$ cat src/rtl/vga_score_capture.sv
// rtl/vga_score_capture.sv - VGA stream receiver: regenerates pixel coordinates from sync edges
// and publishes per-frame match count and bounding box of a target colour.
module vga_score_capture #(
  parameter int H_SYNC_START = 656,
  parameter int V_SYNC_START = 490,
  parameter int H_TOTAL      = 800,
  parameter int V_TOTAL      = 525,
  parameter int H_ACTIVE     = 640,
  parameter int V_ACTIVE     = 480
) (
  input  logic        clk,
  input  logic        reset,
  input  logic        p_tick,
  input  logic        hsync,
  input  logic        vsync,
  input  logic [8:0]  rgb,
  input  logic [8:0]  target,
  output logic        locked,
  output logic        frame_valid,
  output logic        sync_err,
  output logic [18:0] pix_count,
  output logic [9:0]  x_min,
  output logic [9:0]  x_max,
  output logic [9:0]  y_min,
  output logic [9:0]  y_max
);

  localparam logic [9:0]  H_LAST  = 10'(H_TOTAL - 1);
  localparam logic [9:0]  V_LAST  = 10'(V_TOTAL - 1);
  localparam logic [9:0]  H_SYNC  = 10'(H_SYNC_START);
  localparam logic [9:0]  V_SYNC  = 10'(V_SYNC_START);
  localparam logic [9:0]  H_ACT   = 10'(H_ACTIVE);
  localparam logic [9:0]  V_ACT   = 10'(V_ACTIVE);
  localparam logic [18:0] CNT_MAX = '1;
  localparam logic [9:0]  MIN_CLR = 10'h3FF;

  typedef enum logic [1:0] {HUNT, ACQ, LOCK} state_t;

  state_t      state_q, state_d;
  logic        hs_prev_q, hs_prev_d, vs_prev_q, vs_prev_d;
  logic [9:0]  x_q, x_d, y_q, y_d;
  logic [18:0] acc_cnt_q, acc_cnt_d;
  logic [9:0]  acc_xmin_q, acc_xmin_d, acc_xmax_q, acc_xmax_d;
  logic [9:0]  acc_ymin_q, acc_ymin_d, acc_ymax_q, acc_ymax_d;
  logic [18:0] pub_cnt_q, pub_cnt_d;
  logic [9:0]  pub_xmin_q, pub_xmin_d, pub_xmax_q, pub_xmax_d;
  logic [9:0]  pub_ymin_q, pub_ymin_d, pub_ymax_q, pub_ymax_d;
  logic        frame_valid_q, sync_err_q;

  logic        hs_fall, vs_fall, x_wrap, pos_err, pix_hit;
  logic [9:0]  x_pred, y_pred;
  logic        publish, clear_acc, err_pulse;

  // Edge detect and predicted position use the state before this pixel is applied.
  always_comb begin
    hs_fall = p_tick & hs_prev_q & ~hsync;
    vs_fall = p_tick & vs_prev_q & ~vsync;
    x_wrap  = (x_q == H_LAST);
    x_pred  = x_wrap ? 10'd0 : x_q + 10'd1;
    if (x_wrap) y_pred = (y_q == V_LAST) ? 10'd0 : y_q + 10'd1;
    else        y_pred = y_q;
    pos_err = (hs_fall && (x_pred != H_SYNC)) || (vs_fall && (y_pred != V_SYNC));
    pix_hit = p_tick && (x_q < H_ACT) && (y_q < V_ACT) && (rgb == target);
  end

  always_ff @(posedge clk) begin
    if (reset) state_q <= HUNT;
    else       state_q <= state_d;
  end

  always_comb begin
    state_d = state_q;
    case (state_q)
      HUNT:    if (vs_fall) state_d = ACQ;
      ACQ:     if (pos_err) state_d = HUNT; else if (vs_fall) state_d = LOCK;
      LOCK:    if (pos_err) state_d = HUNT;
      default: state_d = HUNT;
    endcase
  end

  always_comb begin
    publish   = (state_q != HUNT) && vs_fall && !pos_err;
    err_pulse = (state_q != HUNT) && pos_err;
    clear_acc = vs_fall && ((state_q == HUNT) || !pos_err);
  end

  always_comb begin
    hs_prev_d = hs_prev_q;
    vs_prev_d = vs_prev_q;
    x_d       = x_q;
    y_d       = y_q;
    if (p_tick) begin
      hs_prev_d = hsync;
      vs_prev_d = vsync;
      x_d       = hs_fall ? H_SYNC : x_pred;
      y_d       = vs_fall ? V_SYNC : y_pred;
    end
  end

  // Clear is applied before the hit so a cleared frame still sees a same-tick pixel.
  always_comb begin
    acc_cnt_d  = clear_acc ? 19'd0   : acc_cnt_q;
    acc_xmin_d = clear_acc ? MIN_CLR : acc_xmin_q;
    acc_xmax_d = clear_acc ? 10'd0   : acc_xmax_q;
    acc_ymin_d = clear_acc ? MIN_CLR : acc_ymin_q;
    acc_ymax_d = clear_acc ? 10'd0   : acc_ymax_q;
    if (pix_hit) begin
      if (acc_cnt_d != CNT_MAX) acc_cnt_d = acc_cnt_d + 19'd1;
      if (x_q < acc_xmin_d) acc_xmin_d = x_q;
      if (x_q > acc_xmax_d) acc_xmax_d = x_q;
      if (y_q < acc_ymin_d) acc_ymin_d = y_q;
      if (y_q > acc_ymax_d) acc_ymax_d = y_q;
    end
  end

  always_comb begin
    pub_cnt_d  = pub_cnt_q;
    pub_xmin_d = pub_xmin_q;
    pub_xmax_d = pub_xmax_q;
    pub_ymin_d = pub_ymin_q;
    pub_ymax_d = pub_ymax_q;
    if (publish) begin
      pub_cnt_d  = acc_cnt_q;
      pub_xmin_d = acc_xmin_q;
      pub_xmax_d = acc_xmax_q;
      pub_ymin_d = acc_ymin_q;
      pub_ymax_d = acc_ymax_q;
    end
  end

  always_ff @(posedge clk) begin
    if (reset) begin
      hs_prev_q     <= 1'b1;
      vs_prev_q     <= 1'b1;
      x_q           <= 10'd0;
      y_q           <= 10'd0;
      acc_cnt_q     <= 19'd0;
      acc_xmin_q    <= MIN_CLR;
      acc_xmax_q    <= 10'd0;
      acc_ymin_q    <= MIN_CLR;
      acc_ymax_q    <= 10'd0;
      pub_cnt_q     <= 19'd0;
      pub_xmin_q    <= 10'd0;
      pub_xmax_q    <= 10'd0;
      pub_ymin_q    <= 10'd0;
      pub_ymax_q    <= 10'd0;
      frame_valid_q <= 1'b0;
      sync_err_q    <= 1'b0;
    end else begin
      hs_prev_q     <= hs_prev_d;
      vs_prev_q     <= vs_prev_d;
      x_q           <= x_d;
      y_q           <= y_d;
      acc_cnt_q     <= acc_cnt_d;
      acc_xmin_q    <= acc_xmin_d;
      acc_xmax_q    <= acc_xmax_d;
      acc_ymin_q    <= acc_ymin_d;
      acc_ymax_q    <= acc_ymax_d;
      pub_cnt_q     <= pub_cnt_d;
      pub_xmin_q    <= pub_xmin_d;
      pub_xmax_q    <= pub_xmax_d;
      pub_ymin_q    <= pub_ymin_d;
      pub_ymax_q    <= pub_ymax_d;
      frame_valid_q <= publish;
      sync_err_q    <= err_pulse;
    end
  end

  assign locked      = (state_q == LOCK);
  assign frame_valid = frame_valid_q;
  assign sync_err    = sync_err_q;
  assign pix_count   = pub_cnt_q;
  assign x_min       = pub_xmin_q;
  assign x_max       = pub_xmax_q;
  assign y_min       = pub_ymin_q;
  assign y_max       = pub_ymax_q;

endmodule

$ cat config.mk
export PLATFORM = ihp-sg13g2
export DESIGN_NAME = vga_score_capture
export DESIGN_NICKNAME = d
export VERILOG_FILES = /design/src/rtl/vga_score_capture.sv
export SDC_FILE = /design/constraint.sdc
export NUM_CORES = 1
export LEC_CHECK = 0
export BUFFER_PORTS_ARGS = -buffer_cell sg13g2_buf_2
export CELL_PAD_IN_SITES_DETAIL_PLACEMENT = 0
export CELL_PAD_IN_SITES_GLOBAL_PLACEMENT = 1
export CORE_UTILIZATION = 48
export CTS_CLUSTER_DIAMETER = 120
export DETAILED_ROUTE_END_ITERATION = 7
export HOLD_SLACK_MARGIN = 0.06
export PLACE_DENSITY_LB_ADDON = 0.3
export SYNTH_ARGS = -nofsm -noshare
export SYNTH_HDL_FRONTEND = slang
export SYNTH_SLANG_ARGS = --single-unit
export TNS_END_PERCENT = 5
$ cat constraint.sdc
create_clock -name clk -period 3.15 [get_ports clk]
set_clock_uncertainty 0.05 [all_clocks]
set_input_delay 0.315 -clock clk [delete_from_list [all_inputs] [get_ports clk]]
set_output_delay 0.315 -clock clk [all_outputs]
set_load 0.01 [all_outputs]
==> metrics.md <==
| Metric | Value |
|---|---|
| N_diodes | `0` |
| XOR/XNOR Fraction of Synth Area | `0.0343` |
| Status | `finished with violations` |
| Die height | `216 um` |
| Largest family of logic cells by synthesized area | `simple AND/OR/NAND/NOR gates` |
| Area of the core | `32,000 um^2` |
| Yosys reg bits | `144` |
| LEAKAGE | `920 nW` |
| Unrepaired setup endpoints after global routing | `false` |
| Area post-placement | `16,900 um^2` |
| Mapped Cells | `1,055` |
| Relative slew slack | `0.814` |
| First-pass GRT wire length | `50,800 um` |
| CTS Buf Count | `49` |
| Mean post-synth cell area | `14.8 um^2` |
| Failing checks | `fanout limit` |
| Syn-to-layout area delta | `18.5%` |
| Starting Density | `0.489` |
| Post-synth top area cell | `dfrbpq_1` |
| CP Launch Type | `flip-flop` |
| Reg clk slew, reported paths | `0.03 ns` |
| Via count | `7,777` |
| Synth top area share | `0.451` |
| GRT overflow | `0` |
| All-layer global routing usage | `0.0930` |
| Synth warn | `1` |
| Final WL | `31,900 um` |
| Fin area | `18,500 um^2` |
| Multiplexer share of the synthesized area | `0.0221` |
| # IOs | `85` |
| CTS HTree Levels | `5` |
| Simple-gate share of the synthesized area | `0.258` |
| CP Max Fanout | `8` |
| Final worst-path cycle share | `0.903` |
| Cts hold-fix bufs | `0` |
| CTS tree | `done` |
| Site row count | `47` |
| Die width | `216 um` |
| Largest net degree at the start of global routing | `17` |
| Hold Crit Class | `input port to flip-flop` |
| Arr. time, crit path | `3.03 ns` |
| Min Tclk post-route | `2.84 ns` |
| Post-Syn Area | `15,600 um^2` |
| Routed Antenna Nets | `0` |
| Compound-cell area share of the yosys netlist | `0.143` |
| Inst Count DP | `1,268` |
| Fin. Hold Viols | `0` |
| Sum of negative setup slack | `0 ns` |
| Yosys cell types | `39` |
| Initial antenna violation count | `0` |
| Final #Nets | `1,342` |
| Max-fanout violation count | `1` |
| Worst-Margin Slew | `0.466 ns` |
| Routed WL per cell | `24.0 um` |
| Clock Tree Buf Depth | `3` |
| Worst-Skew Late Latency | `0.37 ns` |
| FMAX | `352 MHz` |
| Port bufs | `84` |
| Final setup viols | `0` |
| Post-CTS resize count | `0` |
| Post-CTS Setup Inserts | `0` |
| Max Cap Viol | `0` |
| Metal2 wire length | `15,800 um` |
| Non-filler instance count after layout | `1,333` |
| Remaining DRCs | `0` |
| DR vias/cell | `5.83` |
| Root Buffer | `buf_8` |
| Die area | `46,500 um^2` |
| Register area share after synthesis | `0.451` |
| # fillers | `1,823` |
| DRT Pass-1 Iters | `5` |
| PnR Total Power | `4.85 mW` |
| Fin. max-slew vios | `0` |
| Tap cells | `0` |
| Vias in the first global route | `8,035` |
| Critical path capture point type | `flip-flop` |
| Synth Flop Type | `dfrbpq_1` |
| WS Path Type | `flip-flop to flip-flop` |
| Detailed Route Iter0 Violations | `407` |
| Critical path required time | `3.34 ns` |
| Sink Count | `144` |
| GPL Wtd Cong | `0.547` |
| Synth area leaders | `dfrbpq_1, nand2_1, a21oi_1` |
| VDD IR-drop max | `8.94 mV` |
| Pwr/cell area | `262 nW/um^2` |
| Metal3 Wirelength | `15,200 um` |
| Wire length on Metal4 | `965 um` |
| Detailed Place HPWL | `24,700 um` |
| Share of layout cells above drive strength 1 | `0.114` |
cells by family (layout without fill, tap and decap cells):
group / count (synthesis) / after routing
mux: 19 / 19
simple gates: 476 / 476
compound gates: 231 / 231
other cells: 1 / 144
flops: 144 / 144
buf+inv: 147 / 282
xor+xnor: 37 / 37
sequential cells by signal, summed over array words and instances (netlist names), 2 cells and up:
register    count
acc_xmin_q     10
x_max          10
acc_cnt_q      19
acc_ymin_q     10
y_min          10
x_q            10
pix_count      19
y_max          10
acc_ymax_q     10
acc_xmax_q     10
y_q            10
state_q         2
x_min          10
critical path, cell delays in order (launching register included):
cell and delay, ns:
dfrbpq_1 0.26, nand4_1 0.26, nor4_2 0.29, mux2_2 0.26, and3_1 0.16, o21ai_1 0.36
buf_2 0.21, and4_1 0.25, and4_1 0.22, nand3_1 0.12, buf_1 0.18, a21oi_1 0.09
report_power, final:
| group | switching (mW) | internal [mW] |
|---|---|---|
| Combinational | 0.139 | 0.0563 |
| Clock | 0.663 | 1.52 |
| Sequential | 0.0104 | 2.46 |
| Total | 0.813 | 4.04 |
synth_stat cells (15+ instances only):
cell type    n
nand2_1    192
dfrbpq_1   144
a21oi_1    116
nor2_1      82
o21ai_1     69
buf_1       64
nor3_1      42
inv_1       39
xnor2_1     31
nand3_1     29
nor4_1      27
a22oi_1     20
and2_1      18
mux2_1      18
nand4_1     18
nand2b_1    17
a21o_1      16
buf_4       15
per-layer routing:
metal   share of wire  vias to the layer above  GRT usage
Metal2           0.49                     3530      0.216
Metal5        0.00034                        -          0
Metal4          0.030                        2   0.000381
Metal1              -                     4082          -
Metal3           0.47                      163      0.160
through the flow:
stage / hold slack [ns] / setup WS (ns) / utilization
after floorplan: 0.220 / 0.949 / -
after global placement: 0.236 / 0.449 / 0.530
after detailed placement: 0.238 / 0.369 / 0.530
after CTS: 0.105 / 0.355 / 0.580
after global routing: 0.103 / 0.0826 / 0.580
final: 0.122 / 0.306 / 0.580
final timing paths:
path | to | slack [ns] | depth (start not counted) | start
worst min register to register | y_max[5]$_SDFFE_PP0P_ | 0.24 | 2 | y_max[5]$_SDFFE_PP0P_
worst min-delay path | hs_prev_q$_SDFFE_PP1P_ | 0.12 | 3 | hsync
worst max register to register | acc_cnt_q[1]$_SDFF_PP0_ | 0.31 | 11 | x_q[1]$_SDFFE_PP0P_
worst max-delay path | acc_cnt_q[1]$_SDFF_PP0_ | 0.31 | 11 | x_q[1]$_SDFFE_PP0P_
layout make-up:
cell class | instances | area [um^2] | area share
clock buffer | 49 | 1500 | 0.0811
clock inverter | 16 | 87.1 | 0.00470
inverter | 42 | 238 | 0.0128
multi-input combinational | 763 | 7170 | 0.387
sequential | 144 | 7050 | 0.381
tie | 144 | 1050 | 0.0564
timing repair buffer | 175 | 1440 | 0.0777
cell usage in the layout, fill, tap and decap left out, types with 13 or more instances in the layout:
cell type	netlist	layout
nor4_1	27	27
nand2_1	192	192
a22oi_1	20	20
tiehi	1	144
xnor2_1	31	31
nor3_1	42	42
nor2_1	82	82
and2_1	18	18
buf_2	11	90
buf_1	64	84
nor2b_1	13	13
a21oi_1	116	116
buf_16	2	16
mux2_1	18	18
buf_8	13	33
o21ai_1	69	69
dfrbpq_1	144	144
inv_1	39	55
a21o_1	16	16
nand3_1	29	29
nand4_1	18	18
nand2b_1	17	17
Power figures use the tool's default switching activity.
